**config.mk**
```make
export PLATFORM = ihp-sg13g2
export DESIGN_NAME = demux_rr_sched
export DESIGN_NICKNAME = d
export VERILOG_FILES = /design/src/rtl/demux_sched_pkg.sv /design/src/rtl/demux_rr_sched_pick.sv /design/src/rtl/demux_rr_sched.sv
export SDC_FILE = /design/constraint.sdc
export NUM_CORES = 1
export LEC_CHECK = 0
export ABC_CLOCK_PERIOD_IN_PS = 1000
export BUFFER_PORTS_ARGS = -buffer_cell sg13g2_buf_2
export CAP_MARGIN = 25
export CELL_PAD_IN_SITES_DETAIL_PLACEMENT = 1
export CELL_PAD_IN_SITES_GLOBAL_PLACEMENT = 2
export CORE_MARGIN = 25
export CORE_UTILIZATION = 24
export CTS_CLUSTER_SIZE = 8
export DETAILED_ROUTE_END_ITERATION = 6
export PLACE_DENSITY = 0.87
export SLEW_MARGIN = 40
export SYNTH_ARGS = -nofsm -noshare
export SYNTH_HDL_FRONTEND = slang
export SYNTH_HIERARCHICAL = 1
export SYNTH_SLANG_ARGS = --single-unit
```
**constraint.sdc**
```tcl
create_clock -name clk -period 1 [get_ports clk]
set_input_delay 0 -clock clk [delete_from_list [all_inputs] [get_ports clk]]
set_output_delay 0 -clock clk [all_outputs]
set_load 0.02 [all_outputs]
```
**src/rtl/demux_sched_pkg.sv**
```systemverilog
// Shared constants and state encoding for the round-robin demux scheduler.
package demux_sched_pkg;

    localparam int NCH  = 4;
    localparam int SELW = 2;

    typedef enum logic {
        ST_IDLE  = 1'b0,
        ST_GRANT = 1'b1
    } sched_state_t;

endpackage

```
**src/rtl/demux_rr_sched_pick.sv**
```systemverilog
// Combinational round-robin picker: first requester in order ptr+1, ptr+2, ptr+3, ptr (mod 4).
module rr_pick4
    import demux_sched_pkg::*;
(
    input  logic [NCH-1:0]  req,
    input  logic [SELW-1:0] ptr,
    output logic [SELW-1:0] idx,
    output logic            any
);

    logic [SELW-1:0] cand [NCH];
    logic [NCH-1:0]  hit;

    // Candidate gi is the channel visited (gi+1)-th after ptr; the 2-bit add wraps mod 4.
    generate
        for (genvar gi = 0; gi < NCH; gi++) begin : g_cand
            assign cand[gi] = ptr + SELW'(gi + 1);
            assign hit[gi]  = req[cand[gi]];
        end
    endgenerate

    always_comb begin
        idx = cand[0];
        for (int i = NCH - 1; i >= 0; i--) begin
            if (hit[i]) begin
                idx = cand[i];
            end
        end
    end

    assign any = |req;

endmodule

```
**src/rtl/demux_rr_sched.sv**
```systemverilog
// Round-robin burst scheduler sharing one valid/ready stream among four demux channels.
module demux_rr_sched
    import demux_sched_pkg::*;
#(
    parameter int WIDTH = 8,
    parameter int BURST = 4
) (
    input  logic             clk,
    input  logic             rst_n,
    input  logic             in_valid,
    input  logic [WIDTH-1:0] in_data,
    input  logic             in_last,
    output logic             in_ready,
    input  logic [NCH-1:0]   ch_en,
    input  logic [NCH-1:0]   out_ready,
    output logic [NCH-1:0]   out_valid,
    output logic [WIDTH-1:0] out_data,
    output logic [SELW-1:0]  sel,
    output logic             busy
);

    localparam int CNTW = $clog2(BURST + 1);

    sched_state_t    state_reg;
    logic [SELW-1:0] sel_reg;
    logic [SELW-1:0] ptr_reg;
    logic [CNTW-1:0] cnt_reg;

    logic [SELW-1:0] pick_idx;
    logic            pick_any;
    logic            granted;
    logic            xfer;
    logic            burst_end;

    rr_pick4 u_pick (
        .req (ch_en),
        .ptr (ptr_reg),
        .idx (pick_idx),
        .any (pick_any)
    );

    assign granted = (state_reg == ST_GRANT);

    // Steering is purely combinational so data never picks up a pipeline stage.
    generate
        for (genvar gi = 0; gi < NCH; gi++) begin : g_steer
            assign out_valid[gi] = granted && (sel_reg == SELW'(gi)) && in_valid;
        end
    endgenerate

    assign in_ready  = granted && out_ready[sel_reg];
    assign out_data  = in_data;
    assign sel       = sel_reg;
    assign busy      = granted;

    assign xfer      = in_valid && in_ready;
    assign burst_end = xfer && (((int'(cnt_reg) + 1) == BURST) || in_last);

    always_ff @(posedge clk) begin
        if (!rst_n) begin
            state_reg <= ST_IDLE;
            sel_reg   <= '0;
            ptr_reg   <= 2'd3;
            cnt_reg   <= '0;
        end else begin
            case (state_reg)
                ST_IDLE: begin
                    if (in_valid && pick_any) begin
                        sel_reg   <= pick_idx;
                        cnt_reg   <= '0;
                        state_reg <= ST_GRANT;
                    end
                end
                ST_GRANT: begin
                    if (xfer) begin
                        cnt_reg <= cnt_reg + 1'b1;
                    end
                    if (burst_end) begin
                        ptr_reg   <= sel_reg;
                        state_reg <= ST_IDLE;
                    end
                end
                default: state_reg <= ST_IDLE;
            endcase
        end
    end

endmodule

```
* Word-level counts from Yosys, hierarchy flattened
Index checks and enable logic that the tools add are counted.
** Storage, ports and cells
- Register bits :: 8
- Input port bits :: 20
- Output and inout bits :: 16
- Word-level logic and storage cells :: 59
** Cells by class
- Add/subtract/negate cells :: 5
- $lt $le $gt $ge :: 5
- Equal/unequal tests :: 6
- Muxes and demuxes :: 20
- Bitwise operators :: 1
- Reductions and logical operators :: 18
** Operator list (count)
- $lt A2 B3 Y1 const B :: 5
- $logic_and A1 B1 Y1 :: 12
- $bmux W1 S2 :: 5
- $mux W2 :: 4
- $mux W1 :: 7
- $mux W3 :: 2
- $pmux W3 S2 :: 1
- $reduce_and A2 Y1 :: 3
- $add A2 B2 Y2 const B :: 2
- $add A3 B1 Y4 const B :: 1
- $eq A2 B2 Y1 const B :: 2
- $eq A4 B3 Y1 const B :: 1
- $reduce_or A4 Y1 :: 1
- $add A3 B1 Y3 const B :: 1
- $add A2 B1 Y2 const B :: 1
- $eq A2 B1 Y1 const B :: 1
- $logic_not A2 Y1 :: 1
- $ne A2 B1 Y1 const B :: 1
- $ne A2 B2 Y1 const B :: 1
- $pmux W1 S2 :: 1
- $logic_or A1 B1 Y1 :: 1
- $not A1 Y1 :: 1

* Logic depth before layout (Yosys ltp)
Gate-level depths: netlist (run 1).
- Word-level depth :: 7
- Gate-level depth with buffers :: 6
- Depth with buffers taken out :: 6

* Hierarchy
The synthesis (run 1) kept the hierarchy.
** By module, submodules not included
- demux_rr_sched :: instances 1, cells each 68, area each 990.6 sq um, seq. area each 391.9 sq um
- rr_pick4 :: instances 1, cells each 20, area each 186.8 sq um, seq. area each 0.0 sq um

* Worst setup path after synthesis (run 1)
Ideal clock, no wire load.
- Path type :: flip-flop to flip-flop
- Start :: register state_reg (netlist: busy)
- End :: register ptr_reg[1]
- Setup time :: 122 ps
- Data arrival time :: 915 ps
- Data required time :: 878 ps
- Slack :: -37 ps
- Stages on the path, launching flop included :: 5
- Path buffers :: 0
- Period minus slack after synthesis :: 1037 ps
- Cells stage by stage :: dfrbpq_1 > nand3_1 > nand2b_2 > a22oi_1 > mux2_1
** Between the ends
- Word-level cells in the longest chain between the ends :: 4
** RTL lines
- start: declaration :: line demux_rr_sched.sv:24 : sched_state_t state_reg;
- start signal: assignment :: line demux_rr_sched.sv:61 : state_reg <= ST_IDLE;
- start signal: assignment :: line demux_rr_sched.sv:71 : state_reg <= ST_GRANT;
- start signal: assignment :: line demux_rr_sched.sv:80 : state_reg <= ST_IDLE;
- $logic_and A1 B1 Y1 :: line demux_rr_sched.sv:51 : assign in_ready = granted && out_ready[sel_reg];
- $logic_and A1 B1 Y1 :: line demux_rr_sched.sv:56 : assign xfer = in_valid && in_ready;
- $logic_and A1 B1 Y1 :: line demux_rr_sched.sv:57 : assign burst_end = xfer && (((int'(cnt_reg) + 1) == BURST) || in_last);
- $reduce_and A2 Y1 (no source line) (*)
- end signal: assignment :: line demux_rr_sched.sv:79 : ptr_reg <= sel_reg;
- end: declaration :: line demux_rr_sched.sv:26 : logic [SELW-1:0] ptr_reg;
Every way passes the cells marked *; elsewhere a longest branch is shown, timed or not.
A chain may end at the register's enable or synchronous reset.

* Worst setup path after layout (run 1)
- Start :: register sel_reg[0] (netlist: sel[0])
- End :: register ptr_reg[0]
** Between the ends
- Word-level cells in the longest chain between the ends :: 6
** RTL lines
- start: declaration :: line demux_rr_sched.sv:25 : logic [SELW-1:0] sel_reg;
- start signal: assignment :: line demux_rr_sched.sv:69 : sel_reg <= pick_idx;
- $bmux W1 S2 :: line demux_rr_sched.sv:51
- $mux W1 (implied by the code) :: line demux_rr_sched.sv:51
- $logic_and A1 B1 Y1 :: line demux_rr_sched.sv:51
- $logic_and A1 B1 Y1 :: line demux_rr_sched.sv:56
- $logic_and A1 B1 Y1 :: line demux_rr_sched.sv:57
- $reduce_and A2 Y1 (no source line)
Parallel ways exist; a longest one is shown, timed or not. The select of a mux whose other input is x is not followed.

==> results.ini, run 1 <==
[global_routing]
grt-ovfl-total=0
grt_pass1_vias=731
grt_first_pass_wirelength_mm=4.46
antenna_found_initial=0
grt_util_metal4=0
grt_usage=0.0282
top_usage_layer=Metal2
use_metal3=0.0459
grt_max_degree=8
grtUsagemetal2=0.0697

[finish]
final_net_count=140
multi_input_area_um2=662
final_area_um2=1460
largest_register_ffs=3
area_growth_pct=24.2
regArea_um2=399
final_layout_size_suffix_gt1_frac=0.269
instances_no_fill=119
antennaDiodeCount=0
fill_cells=376

[hold_path]
hp-start=in_data[6]
worstHoldPathType=input port to output port
min_path_cells=0
min_to=out_data[6]

[sta]
holdWs_ns=0.0000157
clock_skew_ns=0.00410
max_freq_ghz=1.09
fin_crit_ns=0.919
worst_pin_slew_ns=0.186
max-slew-margin-rel=0.926
rsz0062_at_grt=no
fanout_violations=0
finalHoldViolCount=0
setup_viol=0
slew_viol_final=0
fin_ws_ns=0.0813
min_period_over_period=0.919

[logic_synthesis]
synth_cell_types=23
yosys.area.top_type=dfrbpq_1
ys_top_cells_by_area=dfrbpq_1 33%, mux2_1 6.2%, nand3b_1 5.4%, a21oi_1 5.4%, buf_1 4.9%
syn_area_um2=1180
synth_comb_area_leader=simple AND/OR/NAND/NOR gates
synth_compound_area_frac=0.143
muxShareOfSynthArea=0.0955
syn-instance-count=88
avgSynthCellArea_um2=13.4
yosys_warnings=4
synth_xor_area_frac=0.0123
synth-simple-area-share=0.311
synth-seq-cells=8
ys_seq_area_frac=0.333
netlist.area_leader.share=0.333

[floorplan]
io_pins=36
start_util=0.249
num_tap_cells=0
design.core.area_um2=4740
dieHeight_um=120
fp.dieW_um=120
fp.dieArea_um2=14400
row_count=18

[cts]
cts-htree-levels=1
clkLatencyLatePin_ns=0.16
clockRootBuffer=buf_4
clock_sinks=8
clk_pin_slew_worst_paths_ns=0.04
cts_tree=built
clock_path_buffers=2
cts-hold-fix-buffers=0
numCtsBuffers=3

[worst_setup_path]
reg2reg_depth=4
worstReg2RegEnd=ptr_reg[0]
cp-end-kind=register
required_ns=1.05
criticalPathCategory=register to register
cp_max_fo=3
r2r-start=sel[0]
worstPathArrival_ns=0.97
rrSetupSlack_ns=0.08
start_kind=register

[power]
vdd.ir_drop.worst_mv=3.96
p_total_mw=0.788
power_density_nw_per_um2=539
power_leakage_nw=197

[placed_design]
gp_congestion=0.489
hpwl_mm=2.53
portBuffers=19
placed_area_um2=1380
dp.cells=112
place_ws_ns=-0.0291

[drt]
vias=646
drt-pass1-iter-count=3
totalWireLength_mm=2.95
drt_iter0_markers=27
drc_errors=0
wl_per_cell_um=24.8
ant_nets=0
viasPerCell=5.43

[run_status]
status=completed

[job]
maxCapViolations=0

## worst max-delay path: stages (launching register included)
cell and delay (ns):
dfrbpq_2 0.19, nand3b_1 0.12, nand2b_2 0.13, a22oi_1 0.17
mux2_1 0.20
## how the worst max path moves through the flow
stage | slack (ns) | end | from | cells after the start
2_1_floorplan | 0.02 | ptr_reg[1] | sel[1] | 4
3_3_place_gp | 0.04 | ptr_reg[1] | busy | 4
3_5_place_dp | -0.03 | ptr_reg[0] | busy | 4
4_1_cts | 0.04 | ptr_reg[0] | busy | 4
5_1_grt | 0.01 | ptr_reg[1] | sel[0] | 4
6_report | 0.08 | ptr_reg[0] | sel[0] | 4
## final cells by class
class / instances / share of cell area
tie: 8 / 0.0397
multi-input combinational: 62 / 0.453
inverter: 8 / 0.0298
timing repair buffer: 29 / 0.170
clock buffer: 4 / 0.0347
sequential: 8 / 0.273
## cell usage in the layout (no fill, tap or decap)
cell type and count:
a21o_1 1, or2_1 3, buf_4 3, nand2b_1 6
nand3b_1 5, dfrbpq_2 4, a221oi_1 1, mux2_2 2
xnor2_1 1, nand2_1 5, or4_1 1, dfrbpq_1 4
buf_1 9, nor2_1 6, buf_2 21, nand4_1 4
inv_1 8, o21ai_1 5, and2_1 4, tiehi 8
nand3_1 2, a22oi_1 3, nand2b_2 2, mux2_1 4
a21oi_1 7
## per-layer routing
metal	routed length, µm	share of wire	up-vias
Metal4	1	0.00034	0
Metal1	-	-	352
Metal2	1730	0.58	292
Metal5	0	0	-
Metal3	1230	0.42	2
## repair_timing
| action | CTS | global route |
|---|---|---|
| resized for setup | 0 | 3 |
| endpoints found under the hold margin | 0 | 0 |
| pin swaps | 1 | 3 |
| endpoints found under the setup margin | 2 | 4 |
| setup buffers | 1 | 2 |
## Yosys cell counts
cell type and instances:
buf_4 1, nand2b_1 6, nand2b_2 2, nor2_1 6, or2_1 3, mux2_1 4, a21o_1 1, buf_1 8
nand4_1 4, a21oi_1 7, mux2_2 2, xnor2_1 1, or4_1 1, a221oi_1 1, a22oi_1 3, nand2_1 5
tiehi 1, and2_1 4, nand3b_1 5, inv_1 8, o21ai_1 5, nand3_1 2, dfrbpq_1 8
## through the flow
| step | setup TNS [ns] | utilization |
|---|---|---|
| after global routing | 0 | 0.309 |
| after floorplan | 0 | - |
| final | 0 | 0.309 |
| after global placement | 0 | 0.292 |
| after detailed placement | -0.0524 | 0.292 |
| after CTS | 0 | 0.305 |
## cells by family (layout without fill, tap and decap cells)
group | after synthesis | after routing
compound gates | 17 | 17
xor+xnor | 1 | 1
buf+inv | 17 | 41
flops | 8 | 8
mux | 6 | 6
other cells | 1 | 8
simple gates | 38 | 38
## report_power, final
group | switching (mW) | internal, mW
Clock | 0.0734 | 0.121
Combinational | 0.0747 | 0.0657
Sequential | 0.00985 | 0.444
Total | 0.158 | 0.630
(Power assumes the default switching activity.)
==> run 2, diff against run 1 <==
Settings changed: CORE_MARGIN 25 to 20.
==> results.ini, run 2 (synthesis gave the netlist of run 1 again) <==
[power]
p_int_mw=0.620  ; -1.6%
seqPwrFrac=0.581  ; +0.006
power_density_nw_per_um2=532  ; -1.4%
clkPwrFrac=0.241  ; -0.006
p_comb_frac=0.178  ; about the same
vdd.ir_drop.worst_mv=14.3  ; +260%
power_leakage_nw=180  ; -8.7%
sw_frac_of_total=0.210  ; +0.00977
switching_power_mw=0.165  ; +4.5%

[placed_design]
portBuffers=19  ; unchanged
placed_area_um2=1380  ; -0.66%
hpwl_mm=2.35  ; -7.2%
gp_congestion=0.539  ; +10%
place_ws_ns=-0.000111  ; +0.0290 ns

[floorplan]
fp.dieW_um=110  ; -8.3%
num_tap_cells=0  ; unchanged
row_count=17  ; -1
start_util=0.263  ; +0.0146
dieHeight_um=110  ; -8.3%
design.core.area_um2=4470  ; -5.6%
fp.dieArea_um2=12100  ; -16%
io_pins=36  ; unchanged

[finish]
final_cell_mix=21 x buf_2, 11 x buf_1, 8 x inv_1, 8 x tiehi, 7 x a21oi_1
final_layout_size_suffix_gt1_frac=0.264  ; -0.00444
area_growth_pct=25.4
fill_cells=354  ; -5.9%
final_area_um2=1480  ; +0.99%
antennaDiodeCount=0  ; unchanged
final_net_count=143  ; +2.1%
multi_input_area_um2=662  ; unchanged
regArea_um2=399  ; unchanged
largest_register_ffs=3  ; unchanged
final_common_cell=buf_2

[worst_setup_path]
worstPathArrival_ns=1.04  ; +0.07 ns
start_kind=register
criticalPathCategory=register to register
cp-end-kind=register
required_ns=1.05  ; about the same
r2r-start=sel[0]
crit_start=sel[0]
cp_max_fo=6  ; +3

[cts]
cts-htree-levels=1  ; unchanged
cts_tree=built
numCtsBuffers=3  ; unchanged
clockRootBuffer=buf_4
clk_pin_slew_worst_paths_ns=0.04  ; about the same
cts-hold-fix-buffers=0  ; unchanged
clock_path_buffers=2  ; unchanged
clock_sinks=8  ; unchanged
clkLatencyLatePin_ns=0.17  ; about the same

[drt]
drc_errors=0  ; unchanged
vias=686  ; +6.2%
wl_metal2_mm=1.62  ; -6.3%
drt_iter0_markers=25  ; -7.4%
wl_per_cell_um=24.9  ; +0.41%
totalWireLength_mm=3.02  ; +2.1%
viasPerCell=5.67  ; +4.4%
wl_metal3_mm=1.37  ; +12%
wl_metal4_um=26  ; +2500%
ant_nets=0  ; unchanged
drt-pass1-iter-count=4  ; +1

[sta]
min_period_over_period=0.988  ; +0.0694
slew_viol_final=0  ; unchanged
worst_pin_slew_ns=0.289  ; +0.103 ns
setup_viol=0  ; unchanged
clock_skew_ns=0.00299  ; -0.00111 ns
finalHoldViolCount=0  ; unchanged
fanout_violations=0  ; unchanged
max-slew-margin-rel=0.885  ; -0.0411
fin_ws_ns=0.0119  ; -0.0694 ns
max_freq_ghz=1.01  ; -7.0%
setup-tns-final_ns=0  ; unchanged
rsz0062_at_grt=yes
fin_crit_ns=0.988  ; +0.0694 ns

[global_routing]
grt_usage=0.0355  ; +0.00725
grt_first_pass_wirelength_mm=4.64  ; +4.0%
grt-ovfl-total=0  ; unchanged
grt_max_degree=8  ; unchanged
grt_pass1_vias=689  ; -5.7%
antenna_found_initial=0  ; unchanged

[run_status]
status=completed

[job]
maxCapViolations=0  ; unchanged

[hold_path]
hp-start=in_data[6]
worstHoldPathType=input port to output port

==> run 2: changes by cell type in the layout (fill, tap and decap cells not counted), sizes merged <==
cell	change
buf	+2
==> run 2: routing by layer <==
metal,up-vias,share of wire,track usage
Metal1,362,-,-
Metal2,306,0.54,0.0868
Metal3,18,0.45,0.0576
Metal4,0,0.0086,0.00118
Metal5,-,0,0
==> run 2: critical path, stage by stage (launching register included) <==
cell and delay [ns]:
dfrbpq_2 0.21, nand3b_1 0.13, nand2b_2 0.14, a22oi_1 0.12
buf_2 0.12, mux2_1 0.15
==> run 2: final timing paths <==
kind	slack [ns]	cells past startpoint	endpoint
worst max-delay path	0.01	5	ptr_reg[0]
worst min-delay path	0.00002	0	out_data[6]
worst max register to register	0.01	5	ptr_reg[0]
worst min register to register	0.34	2	cnt_reg[2]
==> run 2: area by class of cell <==
cell class	instances	area share
Multi-Input combinational cell	62	0.448
Clock buffer	3	0.0295
Sequential cell	8	0.270
Timing Repair Buffer	32	0.183
Tie cell	8	0.0393
Inverter	8	0.0295
==> run 2: through the flow <==
stage | cells | hold slack, ns | util | total power, mW
finish | 121 | 0.0000165 | 0.330 | 0.785
global route | 121 | 0.000174 | 0.330 | 0.823
CTS | 117 | 0.0000799 | 0.323 | 0.782
detailed placement | 111 | 0.0000799 | 0.308 | 0.590
global placement | 111 | 0.0000799 | 0.308 | 0.585
floorplan | 95 | 0.0914 | - | 0.552
==> run 2: power groups by stage <==
stage,combinational [mW],clock [mW],sequential [mW]
after floorplan,0.0886,0,0.463
after global placement,0.125,0,0.460
after detailed placement,0.128,0,0.462
after CTS,0.131,0.193,0.458
after global routing,0.153,0.212,0.458
final,0.140,0.190,0.456
==> run 2: repair_timing <==
action,CTS,global route
setup buffers,3,4
endpoints found under the setup margin,2,8
resized for setup,0,3
pin swaps,1,3
==> run 3, diff against run 2 <==
Settings changed: ABC_CLOCK_PERIOD_IN_PS 1000 to 900, BUFFER_PORTS_ARGS -buffer_cell sg13g2_buf_2 to default, CORE_AREA from default to 20 20 83 86, CORE_MARGIN 20 to default, CORE_UTILIZATION 24 to default, DIE_AREA from default to 0 0 103 106, DONT_BUFFER_PORTS from default to 1, PLACE_DENSITY 0.87 to 0.83.
Clock period 1 ns to 0.9 ns, I/O delays scaled along.
==> results.ini, run 3 (synthesis gave the netlist of run 1 again) <==
[placed_design]
portBuffers=0  ; -19
dp.cells=99  ; -11%
hpwl_mm=2.22  ; -5.3%
place_ws_ns=-0.00832  ; -0.00821 ns
placed_area_um2=1260  ; -8.6%
gp_congestion=0.502  ; -6.8%

[cts]
clk_pin_slew_worst_paths_ns=0.05  ; about the same
cts_tree=built
clock_sinks=8  ; unchanged
numCtsBuffers=3  ; unchanged
clockRootBuffer=buf_2
clock_path_buffers=2  ; unchanged
cts-htree-levels=1  ; unchanged
clkLatencyLatePin_ns=0.16  ; about the same

[finish]
area_growth_pct=19.4
instances_no_fill=113  ; -6.6%
final_net_count=134  ; -6.3%
antennaDiodeCount=0  ; unchanged
final_common_cell=buf_1
largest_register_ffs=3  ; unchanged
fill_cells=295  ; -17%
final_area_um2=1410  ; -4.8%
final_layout_size_suffix_gt1_frac=0.186  ; -0.0786
final_cell_mix=20 x buf_1, 8 x inv_1, 8 x tiehi

[worst_setup_path]
slowest_stage=mux2_1
cp_max_fo=3  ; -3
cp-end-kind=register
critPathTopFamily=simple AND/OR/NAND/NOR gates
crit_chain=nand3b_1 -> nand2b_2 -> a22oi_1 -> mux2_1
max_stage_delay_ns=0.21  ; about the same
required_ns=0.94  ; -0.11 ns
r2r-start=sel[0]
worstReg2RegEnd=ptr_reg[0]
crit_cells=4  ; -1
criticalPathCategory=register to register
start_kind=register
critPathBufInv=0  ; -1
reg2reg_depth=4  ; -1
worstPathArrival_ns=0.98  ; -0.06 ns
rrSetupSlack_ns=-0.03  ; -0.04 ns

[global_routing]
antenna_found_initial=0  ; unchanged
grt-ovfl-total=0  ; unchanged
grt_pass1_vias=667  ; -3.2%
use_metal3=0.0530  ; -0.00461
grt_usage=0.0386  ; +0.00316
top_usage_layer=Metal2
grtUsagemetal2=0.109  ; +0.0222
grt_first_pass_wirelength_mm=4.56  ; -1.7%
grt_max_degree=9  ; +1
grt_util_metal4=0.00138  ; +0.000201

[hold_path]
min_to=out_data[3]
min_path_cells=0  ; unchanged
worstHoldPathType=input port to output port
hp-start=in_data[3]

[job]
maxCapViolations=0  ; unchanged

[sta]
slew_viol_final=0  ; unchanged
min_period_over_period=1.03  ; +0.0457
fanout_violations=0  ; unchanged
fin_ws_ns=-0.0304  ; -0.0423 ns
worst_pin_slew_ns=0.186  ; -0.103 ns
finalHoldViolCount=0  ; unchanged
rsz0062_at_grt=yes
max_freq_ghz=1.07  ; +6.2%
clock_skew_ns=0.00572  ; +0.00273 ns
fin_crit_ns=0.930  ; -0.0577 ns
holdWs_ns=0.0000148  ; -0.00000167 ns
max-slew-margin-rel=0.926  ; +0.0411
setup_viol=3  ; +3

[floorplan]
start_util=0.312  ; +0.0487
fp.dieArea_um2=10900  ; -9.8%
num_tap_cells=0  ; unchanged
dieHeight_um=106  ; -3.7%
io_pins=36  ; unchanged
design.core.area_um2=3770  ; -16%
row_count=16  ; -1
fp.dieW_um=103  ; -6.4%

[power]
p_int_mw=0.633  ; +2.1%
switching_power_mw=0.166  ; +0.76%
power_leakage_nw=140  ; -22%
power_density_nw_per_um2=569  ; +6.9%
seqPwrFrac=0.627  ; +0.046
p_comb_frac=0.174  ; -0.004
vdd.ir_drop.worst_mv=5.96  ; -58%
sw_frac_of_total=0.208  ; -0.00215
p_total_mw=0.800  ; +1.8%
clkPwrFrac=0.199  ; -0.042

[drt]
ant_nets=0  ; unchanged
wl_per_cell_um=25.7  ; +2.9%
viasPerCell=5.60  ; -1.2%
wl_metal2_mm=1.74  ; +7.9%
drt_iter0_markers=33  ; +32%
wl_metal3_mm=1.12  ; -19%
totalWireLength_mm=2.90  ; -3.9%
drc_errors=0  ; unchanged
vias=633  ; -7.7%
wl_metal4_um=37  ; +42%
drt-pass1-iter-count=2  ; -2

[run_status]
failed_checks=setup timing
status=finished, violations left

[run 3: cell types whose count changed in the layout (fill, tap and decap cells not counted), sizes merged]
cell and delta:
buf -9, dlygate4sd3 +1
[run 3: final cells by class]
| class | instances | area (µm²) | share of cell area |
|---|---|---|---|
| clock buffer | 4 | 34.5 | 0.0245 |
| inverter | 8 | 43.5 | 0.0310 |
| multi-input combinational | 62 | 688 | 0.489 |
| sequential | 8 | 401 | 0.285 |
| tie | 8 | 58.1 | 0.0413 |
| timing repair buffer | 23 | 181 | 0.129 |
[run 3: what timing repair did]
action	in CTS	in global routing
endpoints found under the hold margin	3	0
setup buffers	5	4
hold buffers	1	0
pin swaps	3	7
setup endpoints to repair	7	11
gates resized for setup	3	7
[run 3: metrics by stage]
stage | utilization | TNS, ns
4_1_cts | 0.358 | -0.0142
3_5_place_dp | 0.333 | -0.0151
5_1_grt | 0.373 | -0.451
2_1_floorplan | - | -0.158
6_report | 0.373 | -0.0679
3_3_place_gp | 0.333 | 0
[run 3: how the worst max path moves through the flow]
stage          startpoint         end
6_report           sel[0]  ptr_reg[0]
5_1_grt              busy        busy
4_1_cts              busy  ptr_reg[0]
3_3_place_gp   ptr_reg[0]      sel[0]
3_5_place_dp       sel[1]  cnt_reg[0]
2_1_floorplan      sel[0]  ptr_reg[1]
[run 3: power groups by stage]
stage | Clock (mW) | Sequential [mW] | Combinational (mW)
2_1_floorplan | 0 | 0.515 | 0.0984
3_3_place_gp | 0 | 0.506 | 0.117
3_5_place_dp | 0 | 0.507 | 0.120
4_1_cts | 0.165 | 0.501 | 0.131
5_1_grt | 0.183 | 0.502 | 0.154
6_report | 0.159 | 0.501 | 0.139
[run 3: per-layer routing]
metal,share of wire,vias up
Metal3,0.39,10
Metal1,-,343
Metal4,0.013,0
Metal5,0,-
Metal2,0.60,280
